File: src/rtl/pool_out_pkg.sv
// pool_out_pkg: shared definitions for the pooling output packer.
// Holds the controller state encoding and a ceiling-log2 helper used to size
// lane counters and FIFO pointers.
package pool_out_pkg;

  // Controller states
  localparam logic [1:0] ST_RUN   = 2'd0;
  localparam logic [1:0] ST_FLUSH = 2'd1;
  localparam logic [1:0] ST_DRAIN = 2'd2;
  localparam logic [1:0] ST_DONE  = 2'd3;

  // Ceiling log2; returns 0 for values <= 1
  function automatic int clog2(input int value);
    int res;
    res = 0;
    for (int i = 0; i < 31; i++) begin
      if ((32'd1 << i) < value) begin
        res = i + 1;
      end
    end
    return res;
  endfunction

endpackage

File: src/rtl/pool_out_fifo.sv
// pool_out_fifo: synchronous FIFO with full/empty flags.
// Ports:
//   clk, rst_n        clock, asynchronous active-low reset
//   push, push_data   write request and data (ignored when full)
//   pop               read request (ignored when empty)
//   head_data         value of the head slot (valid when !empty)
//   full, empty       occupancy flags
module pool_out_fifo
  import pool_out_pkg::*;
#(
  parameter int WIDTH = 128,
  parameter int DEPTH = 2
) (
  input  logic             clk,
  input  logic             rst_n,
  input  logic             push,
  input  logic [WIDTH-1:0] push_data,
  input  logic             pop,
  output logic [WIDTH-1:0] head_data,
  output logic             full,
  output logic             empty
);

  // A depth-1 FIFO still needs a 1-bit pointer to keep the index legal.
  localparam int PW = (clog2(DEPTH) > 0) ? clog2(DEPTH) : 1;
  localparam int CW = clog2(DEPTH + 1);

  logic [WIDTH-1:0] mem_r [DEPTH];
  logic [PW-1:0]    wr_ptr_r;
  logic [PW-1:0]    rd_ptr_r;
  logic [CW-1:0]    count_r;
  logic             push_ok_s;
  logic             pop_ok_s;

  function automatic logic [PW-1:0] next_ptr(input logic [PW-1:0] p);
    logic [PW-1:0] n;
    if (p == PW'(DEPTH - 1)) begin
      n = '0;
    end else begin
      n = p + 1'b1;
    end
    return n;
  endfunction

  assign full      = (count_r == CW'(DEPTH));
  assign empty     = (count_r == '0);
  assign push_ok_s = push & ~full;
  assign pop_ok_s  = pop & ~empty;
  assign head_data = mem_r[rd_ptr_r];

  // Storage, pointers and occupancy count
  always_ff @(posedge clk or negedge rst_n) begin
    if (!rst_n) begin
      for (int i = 0; i < DEPTH; i++) begin
        mem_r[i] <= '0;
      end
      wr_ptr_r <= '0;
      rd_ptr_r <= '0;
      count_r  <= '0;
    end else begin
      if (push_ok_s) begin
        mem_r[wr_ptr_r] <= push_data;
        wr_ptr_r        <= next_ptr(wr_ptr_r);
      end
      if (pop_ok_s) begin
        rd_ptr_r <= next_ptr(rd_ptr_r);
      end
      case ({push_ok_s, pop_ok_s})
        2'b10:   count_r <= count_r + 1'b1;
        2'b01:   count_r <= count_r - 1'b1;
        default: count_r <= count_r;
      endcase
    end
  end

endmodule

File: src/rtl/pool_out_packer.sv
// pool_out_packer: packs the pooled-data beat stream and the sparsity-flag
// beat stream into PORT_WIDTH words, each path through its own output FIFO.
// On layer_fnh the partial words are zero-padded and flushed, both FIFOs are
// drained, and clear_up pulses for one cycle.
// Ports:
//   clk, rst_n                       clock, asynchronous active-low reset
//   layer_fnh / clear_up             layer finished in / flush complete out
//   BF_val/BF_rdy/BF_data            data beat input handshake
//   BF_flg_val/BF_flg_rdy/BF_flg_data flag beat input handshake
//   POOLIF_val/IFPOOL_rdy/POOLIF_data packed data word output handshake
//   POOLIF_flg_val/IFPOOL_flg_rdy/POOLIF_flg_data packed flag word output
// Optional (macro POOL_OUT_STAT_EN): stat_words, stat_flg_words give the
//   number of words popped per path this layer, saturating at 16'hFFFF.
module pool_out_packer
  import pool_out_pkg::*;
#(
  parameter int PORT_WIDTH = 128,
  parameter int DATA_WIDTH = 8,
  parameter int FLAG_WIDTH = 32,
  parameter int OUT_DEPTH  = 2
) (
  input  logic                  clk,
  input  logic                  rst_n,
  input  logic                  layer_fnh,
  output logic                  clear_up,
  output logic                  BF_rdy,
  input  logic                  BF_val,
  input  logic [DATA_WIDTH-1:0] BF_data,
  output logic                  BF_flg_rdy,
  input  logic                  BF_flg_val,
  input  logic [FLAG_WIDTH-1:0] BF_flg_data,
  input  logic                  IFPOOL_rdy,
  output logic                  POOLIF_val,
  output logic [PORT_WIDTH-1:0] POOLIF_data,
  input  logic                  IFPOOL_flg_rdy,
  output logic                  POOLIF_flg_val,
  output logic [PORT_WIDTH-1:0] POOLIF_flg_data
`ifdef POOL_OUT_STAT_EN
  ,
  output logic [15:0]           stat_words,
  output logic [15:0]           stat_flg_words
`endif
);

  localparam int DATA_LANES = PORT_WIDTH / DATA_WIDTH;
  localparam int FLAG_LANES = PORT_WIDTH / FLAG_WIDTH;
  localparam int DCW = (clog2(DATA_LANES) > 0) ? clog2(DATA_LANES) : 1;
  localparam int FCW = (clog2(FLAG_LANES) > 0) ? clog2(FLAG_LANES) : 1;

  logic [1:0]            state_r;
  logic [1:0]            state_nxt_s;

  logic [DCW-1:0]        dcnt_r;
  logic [PORT_WIDTH-1:0] dpack_r;
  logic [PORT_WIDTH-1:0] dword_s;
  logic [PORT_WIDTH-1:0] dpush_data_s;
  logic                  dacc_s, dlast_s, dflush_s, dpush_s, dpop_s;
  logic                  dfull_s, dempty_s;

  logic [FCW-1:0]        fcnt_r;
  logic [PORT_WIDTH-1:0] fpack_r;
  logic [PORT_WIDTH-1:0] fword_s;
  logic [PORT_WIDTH-1:0] fpush_data_s;
  logic                  facc_s, flast_s, fflush_s, fpush_s, fpop_s;
  logic                  ffull_s, fempty_s;

  assign BF_rdy         = (state_r == ST_RUN) & ~dfull_s;
  assign BF_flg_rdy     = (state_r == ST_RUN) & ~ffull_s;
  assign clear_up       = (state_r == ST_DONE);
  assign POOLIF_val     = ~dempty_s;
  assign POOLIF_flg_val = ~fempty_s;

  assign dacc_s   = BF_val & BF_rdy;
  assign dlast_s  = (dcnt_r == DCW'(DATA_LANES - 1));
  assign dflush_s = (state_r == ST_FLUSH) & (dcnt_r != '0) & ~dfull_s;
  assign dpush_s  = (dacc_s & dlast_s) | dflush_s;
  assign dpop_s   = POOLIF_val & IFPOOL_rdy;

  assign facc_s   = BF_flg_val & BF_flg_rdy;
  assign flast_s  = (fcnt_r == FCW'(FLAG_LANES - 1));
  assign fflush_s = (state_r == ST_FLUSH) & (fcnt_r != '0) & ~ffull_s;
  assign fpush_s  = (facc_s & flast_s) | fflush_s;
  assign fpop_s   = POOLIF_flg_val & IFPOOL_flg_rdy;

  // Data word with the incoming beat merged into lane dcnt
  always_comb begin
    dword_s = dpack_r;
    dword_s[int'(dcnt_r)*DATA_WIDTH +: DATA_WIDTH] = BF_data;
    if (dacc_s) begin
      dpush_data_s = dword_s;
    end else begin
      dpush_data_s = dpack_r;
    end
  end

  // Flag word with the incoming beat merged into lane fcnt
  always_comb begin
    fword_s = fpack_r;
    fword_s[int'(fcnt_r)*FLAG_WIDTH +: FLAG_WIDTH] = BF_flg_data;
    if (facc_s) begin
      fpush_data_s = fword_s;
    end else begin
      fpush_data_s = fpack_r;
    end
  end

  // Data pack register and lane counter; lanes above dcnt stay zero, so a
  // flush pushes an already zero-padded word.
  always_ff @(posedge clk or negedge rst_n) begin
    if (!rst_n) begin
      dcnt_r  <= '0;
      dpack_r <= '0;
    end else if (dacc_s) begin
      if (dlast_s) begin
        dcnt_r  <= '0;
        dpack_r <= '0;
      end else begin
        dcnt_r  <= dcnt_r + 1'b1;
        dpack_r <= dword_s;
      end
    end else if (dflush_s) begin
      dcnt_r  <= '0;
      dpack_r <= '0;
    end
  end

  // Flag pack register and lane counter
  always_ff @(posedge clk or negedge rst_n) begin
    if (!rst_n) begin
      fcnt_r  <= '0;
      fpack_r <= '0;
    end else if (facc_s) begin
      if (flast_s) begin
        fcnt_r  <= '0;
        fpack_r <= '0;
      end else begin
        fcnt_r  <= fcnt_r + 1'b1;
        fpack_r <= fword_s;
      end
    end else if (fflush_s) begin
      fcnt_r  <= '0;
      fpack_r <= '0;
    end
  end

  // Layer-finish sequencing: flush partials, drain FIFOs, pulse clear_up
  always_comb begin
    state_nxt_s = state_r;
    case (state_r)
      ST_RUN: begin
        if (layer_fnh) begin
          state_nxt_s = ST_FLUSH;
        end else begin
          state_nxt_s = ST_RUN;
        end
      end
      ST_FLUSH: begin
        // Counters are checked as registered, so FLUSH lasts at least a cycle
        if ((dcnt_r == '0) && (fcnt_r == '0)) begin
          state_nxt_s = ST_DRAIN;
        end else begin
          state_nxt_s = ST_FLUSH;
        end
      end
      ST_DRAIN: begin
        if (dempty_s && fempty_s) begin
          state_nxt_s = ST_DONE;
        end else begin
          state_nxt_s = ST_DRAIN;
        end
      end
      ST_DONE:  state_nxt_s = ST_RUN;
      default:  state_nxt_s = ST_RUN;
    endcase
  end

  // State register
  always_ff @(posedge clk or negedge rst_n) begin
    if (!rst_n) begin
      state_r <= ST_RUN;
    end else begin
      state_r <= state_nxt_s;
    end
  end

  pool_out_fifo #(
    .WIDTH (PORT_WIDTH),
    .DEPTH (OUT_DEPTH)
  ) u_data_fifo (
    .clk       (clk),
    .rst_n     (rst_n),
    .push      (dpush_s),
    .push_data (dpush_data_s),
    .pop       (dpop_s),
    .head_data (POOLIF_data),
    .full      (dfull_s),
    .empty     (dempty_s)
  );

  pool_out_fifo #(
    .WIDTH (PORT_WIDTH),
    .DEPTH (OUT_DEPTH)
  ) u_flag_fifo (
    .clk       (clk),
    .rst_n     (rst_n),
    .push      (fpush_s),
    .push_data (fpush_data_s),
    .pop       (fpop_s),
    .head_data (POOLIF_flg_data),
    .full      (ffull_s),
    .empty     (fempty_s)
  );

`ifdef POOL_OUT_STAT_EN
  logic [15:0] stat_words_r;
  logic [15:0] stat_flg_words_r;

  assign stat_words     = stat_words_r;
  assign stat_flg_words = stat_flg_words_r;

  // Per-layer pop counters; cleared as DONE hands back to RUN
  always_ff @(posedge clk or negedge rst_n) begin
    if (!rst_n) begin
      stat_words_r     <= 16'h0000;
      stat_flg_words_r <= 16'h0000;
    end else if (state_r == ST_DONE) begin
      stat_words_r     <= 16'h0000;
      stat_flg_words_r <= 16'h0000;
    end else begin
      if (dpop_s && (stat_words_r != 16'hFFFF)) begin
        stat_words_r <= stat_words_r + 16'h0001;
      end
      if (fpop_s && (stat_flg_words_r != 16'hFFFF)) begin
        stat_flg_words_r <= stat_flg_words_r + 16'h0001;
      end
    end
  end
`endif

endmodule

File: config.mk
export PLATFORM = ihp-sg13g2
export DESIGN_NAME = pool_out_packer
export DESIGN_NICKNAME = d
export VERILOG_FILES = /design/src/rtl/pool_out_pkg.sv /design/src/rtl/pool_out_fifo.sv /design/src/rtl/pool_out_packer.sv
export SDC_FILE = /design/constraint.sdc
export NUM_CORES = 2
export LEC_CHECK = 0
export BUFFER_PORTS_ARGS = -buffer_cell sg13g2_buf_2
export CAP_MARGIN = 20
export CORE_MARGIN = 25
export CORE_UTILIZATION = 55
export DETAILED_ROUTE_END_ITERATION = 10
export PLACE_DENSITY = 0.84
export SLEW_MARGIN = 20
export SYNTH_ARGS = -nofsm -noshare
export SYNTH_HDL_FRONTEND = slang
export SYNTH_SLANG_ARGS = --single-unit
File: constraint.sdc
create_clock -name clk -period 3.7 [get_ports clk]
set_clock_uncertainty 0.2 [all_clocks]
set_input_delay 0.555 -clock clk [delete_from_list [all_inputs] [get_ports clk]]
set_output_delay 0.555 -clock clk [all_outputs]
set_load 0.01 [all_outputs]
# [Yosys cells after proc, flatten, opt, wreduce, memory -nomap -nowiden]
# Index checks and enable logic that the tools add are counted.
[classes] addsub=12 n_lt_le_gt_ge=6 n_eq_ne=11 shift=4 muxes=38 n_bitwise=26 reduce_logical=15
[ops] cell="$mux W128" n=16
[ops] cell="$bwmux W256" n=2
[ops] cell="$bwmux W128" n=2
[ops] cell="$demux W128 S1" n=2
[ops] cell="$shift A32 B33 Y128 const A" n=1
[ops] cell="$shift A8 B33 Y128 const A" n=1
[ops] cell="$shiftx A32 B33 Y128" n=1
[ops] cell="$shiftx A8 B33 Y128" n=1
[ops] cell="$neg A7 Y33" n=2
[ops] cell="$and A1 B1 Y1" n=16
[ops] cell="$eq A2 B2 Y1 const B" n=7
[ops] cell="$mux W4" n=3
[ops] cell="$reduce_bool A2 Y1" n=5
[ops] cell="$ge A2 B2 Y1 const B" n=4
[ops] cell="$logic_not A2 Y1" n=4
[ops] cell="$mux W2" n=4
[ops] cell="$not A1 Y2" n=4
[ops] cell="$pmux W2 S2" n=2
[ops] cell="$pmux W2 S4" n=1
[ops] cell="$add A2 B1 Y2 const B" n=3
[ops] cell="$eq A2 B1 Y1 const B" n=3
[ops] cell="$mux W1" n=6
[ops] cell="$add A1 B1 Y1 const B" n=4
[ops] cell="$add A4 B1 Y4 const B" n=1
[ops] cell="8 further kinds" n=17
[totals] regBits=784 in_bits=47 out_inout_bits=261 elab_cells=127

# [Depth between registers and ports, before layout]
[logic_depth] depth_word=9 ltp_mapped=12 ltp_nobuf=5

# [Modules after synthesis]
# From an unflattened synthesis, not the netlist that was laid out.
[unflattened] cells_unflattened=3235 hier_area_um2=70782.1
[modules_own_cells] module="pool_out_fifo" instances=2 cells_per_inst=712 area_per_inst_um2=21117.8 seq_area_each_um2=12737.1
[modules_own_cells] module="pool_out_packer" instances=1 cells_per_inst=1811 area_per_inst_um2=28546.5 seq_area_each_um2=12933.0

# [Least setup slack after synthesis]
# OpenSTA, ideal clock, no wires.
[synth_timing] path_kind="input-to-reg" start="input port BF_val" end="register u_data_fifo.mem_r[63] (netlist bit)" setup_ns=0.122 arrival_time_ns=1.508 required_ns=3.378 setup_slack_ns=1.870 path_stages=9 n_path_buf=4 cell_sequence="buf_4 > nor2b_1 > nand4_1 > buf_2 > nor2_1 > buf_4 > buf_4 > mux2_1 > mux2_1"
[synth_via] elab_chain_len=4 elab_cells_between_ends=6 classes_between="mux: 2; bitwise: 4"
[synth_lines] item="from (decl)" line_no="pool_out_packer.sv:27" source="input logic BF_val,"
[synth_lines] item="$and A1 B1 Y1 *" line_no="pool_out_packer.sv:73" source="assign dacc_s = BF_val & BF_rdy;"
[synth_lines] item="$and A1 B1 Y1" line_no="pool_out_packer.sv:76" source="assign dpush_s = (dacc_s & dlast_s) | dflush_s;"
[synth_lines] item="$or A1 B1 Y1" line_no="pool_out_packer.sv:76"
[synth_lines] item="$and A1 B1 Y1" line_no="pool_out_fifo.sv:47" source="assign push_ok_s = push & ~full;"
[synth_lines] item="to (signal, indexed assignment)" line_no="pool_out_fifo.sv:62" source="mem_r[wr_ptr_r] <= push_data;"
[synth_lines] item="to (decl)" line_no="pool_out_fifo.sv:28" source="logic [WIDTH-1:0] mem_r [DEPTH];"
# Every way passes the cells marked *; elsewhere a longest branch is shown, timed or not.
# A chain may end at the register's enable or synchronous reset.

# [Worst setup path in the final report]
[layout_timing] start="register u_flag_fifo.rd_ptr_r" end="output port POOLIF_flg_data[48]"
[layout_via] elab_chain_len=4
[layout_lines] item="from (decl)" line_no="pool_out_fifo.sv:30" source="logic [PW-1:0] rd_ptr_r;"
[layout_lines] item="from (signal assigned)" line_no="pool_out_fifo.sv:66" source="rd_ptr_r <= next_ptr(rd_ptr_r);"
[layout_lines] item="$not A1 Y2 (implied by the code)" line_no="pool_out_fifo.sv:49" source="assign head_data = mem_r[rd_ptr_r];"
[layout_lines] item="$mux W128 (implied by the code) (3 in series)" line_no="pool_out_fifo.sv:49"
[layout_lines] item="to (decl)" line_no="pool_out_packer.sv:37" source="output logic [PORT_WIDTH-1:0] POOLIF_flg_data"
# Every way passes these cells. The select of a mux whose other input is x is not followed.

==> run_results.csv <==
group,metric,value,unit
die,tap_cells,0,
synthesis,synthTopCellsByArea,"dfrbpq_1 (56%), mux2_1 (27%), a22oi_1 (2.0%)",
cells_and_area,layout.nets,3447,
placed_design,portBuffers,307,
setup_path,cp-end-kind,"primary output",
grt,track_usage,0.1029,
outcome,violations,"fanout limit",
sta,drv_fanout,1,
setup_path,startpoint,"u_flag_fifo.rd_ptr_r",
sta,slew_headroom,0.6297,
routing,routedWlPerCell,38.33,um
setup_path,cp-start-kind,"flop",
setup_path,cp_slowest_cell,"dfrbpq_1",
pwr,power_leakage,3.572,uW
cts,h-tree-depth,4,
synthesis,yosys_warnings,1,
die,dieArea,161900,um^2
cts,cts_setup_buffers,0,
routing,wl_metal4,3.291,mm
pwr,p_per_area,402.5,nW/um^2
setup_path,crit_chain,"buf_1 -> buf_1 -> buf_1 -> mux2_1 -> buf_2",
sta,period_share,0.6802,
cts,cts_buffers,115,
cells_and_area,antenna_cells,0,
grt,grt_max_degree,17,
die,ios,308,
setup_path,arrival,1.76,ns
routing,ant_nets,0,
routing,drt_iter0_markers,1543,
die,start_util,0.5581,
grt,grt_pass1_wl,196.9,mm
sta,rsz0062_at_grt,"false",
routing,metal2_length,70.44,mm
synthesis,synth.top_cell.area_share,0.5625,
sta,finalHoldViolCount,0,
synthesis,synthCells,2866,
routing,route.detailed.drc,0,
die,rows,92,
synthesis,synthesis.area_per_instance,23.83,um^2
worst_hold_path,hold_class,"flop to flop",
die,die_w,402.4,um
sta,period_needed,2.517,ns
pwr,vdd_drop_max,8.447,mV
cts,cts.clk_slew.worst_paths,0.02,ns
cts,cts_hold_buf,0,
routing,route.metal3.wl,57.03,mm
sta,max_freq,397.4,MHz
outcome,outcome,"finished, violations left",
synthesis,ys_ff_latch,784,
sta,maxSlewViolCount,0,
setup_path,slowest_delay,0.29,ns
grt,overflow,0,
routing,via_per_inst,6.965,
sta,worst_pin_slew,0.9284,ns
synthesis,synth_nets,2913,
grt,first_global_vias,25250,
setup_path,rr_startpoint,"dcnt_r[0]",
cells_and_area,post-route-util,0.6171,
worst_hold_path,hold_path_startpoint,"fpack_r[121]",
setup_path,criticalPathCategory,"flop to primary output",
job,cap_violations,0,
cts,cts_resized,0,
routing,vias,23760,
cells_and_area,drive_above_1_share,0.1433,
cts,clk_latency,0.35,ns
synthesis,yosys_most_used_dff,"dfrbpq_1",
setup_path,reg2reg_setup_slack,1.20,ns
synthesis,yosysMostFrequentCell,"mux2_1",
cts,cts_tree,"done",
sta,setup_viol,0,
routing,drt-pass1-iter-count,5,
setup_path,path_common_cell,"buf_1",
die,fp.coreArea,122400,um^2
sta,tns,0,ns
grt,antenna_found_initial,0,
synthesis,netlist_area,68290,um^2
cts,clockRootBuffer,"buf_16",
cts,cts_max_path_buffers,3,
setup_path,crit_required,2.94,ns
synthesis,ys_seq_area_frac,0.5625,
synthesis,yosysUniqueCellTypes,37,
placed_design,dp_hpwl,99.65,mm
synthesis,synthTopCellsByCount,"mux2_1 (1024), dfrbpq_1 (784), inv_1 (167), buf_1 (134), a22oi_1 (129)",
die,die_h,402.4,um
setup_path,crit_path_max_fanout,8,
routing,finalWirelength,130.8,mm
cells_and_area,area_growth,10.56,%
cts,clock-sinks,784,
placed_design,gp_congestion,0.5351,
synthesis,synth_top_area_cell,"dfrbpq_1",
## final cells by class
| cell class | count | area (um^2) |
|---|---|---|
| Fill cell | 5358 | 46850 |
| Sequential cell | 784 | 38410 |
| Multi-Input combinational cell | 1624 | 24600 |
| Clock buffer | 129 | 5851 |
| Timing Repair Buffer | 707 | 5730 |
| Inverter | 168 | 916.3 |
## power by group
part           switching [uW]  internal [uW]
clock                    2500           5050
sequential                826          14400
combinational            3660           3930
total                    6980          23400
## critical path, delay by kind of cell (launching register included)
| kind | cells | cell delay [ns] |
|---|---|---|
| buffers and inverters | 4 | 0.90 |
| flip-flops | 1 | 0.29 |
| multiplexers | 1 | 0.22 |
## through the flow
step                      setup slack (ns)  hold slack (ns)  cells  total power, uW  area (um^2)
after floorplan                      1.870          0.05413   2866            21210        68290
after global placement               1.140          0.06305   3283            22520        69650
after detailed placement             1.083          0.06418   3283            22860        69650
after CTS                            1.108          0.07242   3412            30430        75500
after global routing                0.9950          0.07432   3412            31430        75500
final                                1.183          0.06975   3412            30390        75500
## cell families after synthesis
logic type             Yosys count  synth area share
AO/OA/AOI/OAI                  286           0.04335
XOR/XNOR                        10          0.002126
buffers and inverters          458           0.07740
multiplexers                  1049            0.2794
flip-flops                     784            0.5625
AND/OR/NAND/NOR                279           0.03529
## sequential cells by signal, indices dropped and copies added (netlist names), 2 cells and up
signal / count
u_data_fifo.mem_r: 256
u_flag_fifo.mem_r: 256
dpack_r: 128
fpack_r: 128
dcnt_r: 4
fcnt_r: 2
state_r: 2
u_data_fifo.count_r: 2
u_flag_fifo.count_r: 2
## per-layer routing
metal / vias to the layer above / track usage / part of all wire
Metal1: 11680 / - / -
Metal2: 11560 / 0.2585 / 0.54
Metal3: 524 / 0.1613 / 0.44
Metal4: 6 / 0.001139 / 0.025
Metal5: - / 0 / 0.00022
## layout by cell type (no fill, tap or decap), drive strengths merged
cell type	instances
or3	3
nor4	7
nand4	3
a21o	36
a22oi	129
a221oi	1
nand2b	10
nand3b	1
nand2	109
inv	168
buf	836
xnor2	10
nand3	9
dfrbpq	784
nor2b	6
a21oi	15
mux2	1049
and3	4
or2	8
nor3	18
and2	72
and4	1
o21ai	105
nor2	28
## path summary, 6_finish.rpt
| kind | endpoint | cells after the start |
|---|---|---|
| worst min register to register | fpack_r[121] | 1 |
| worst min-delay path | fpack_r[121] | 1 |
| max in group asynchronous | u_data_fifo.mem_r[32] | 5 |
| worst max-delay path | POOLIF_flg_data[48] | 5 |
| min in group asynchronous | fpack_r[99] | 1 |
| worst max register to register | u_data_fifo.mem_r[148] | 9 |
Power figures use the tool's default switching activity.
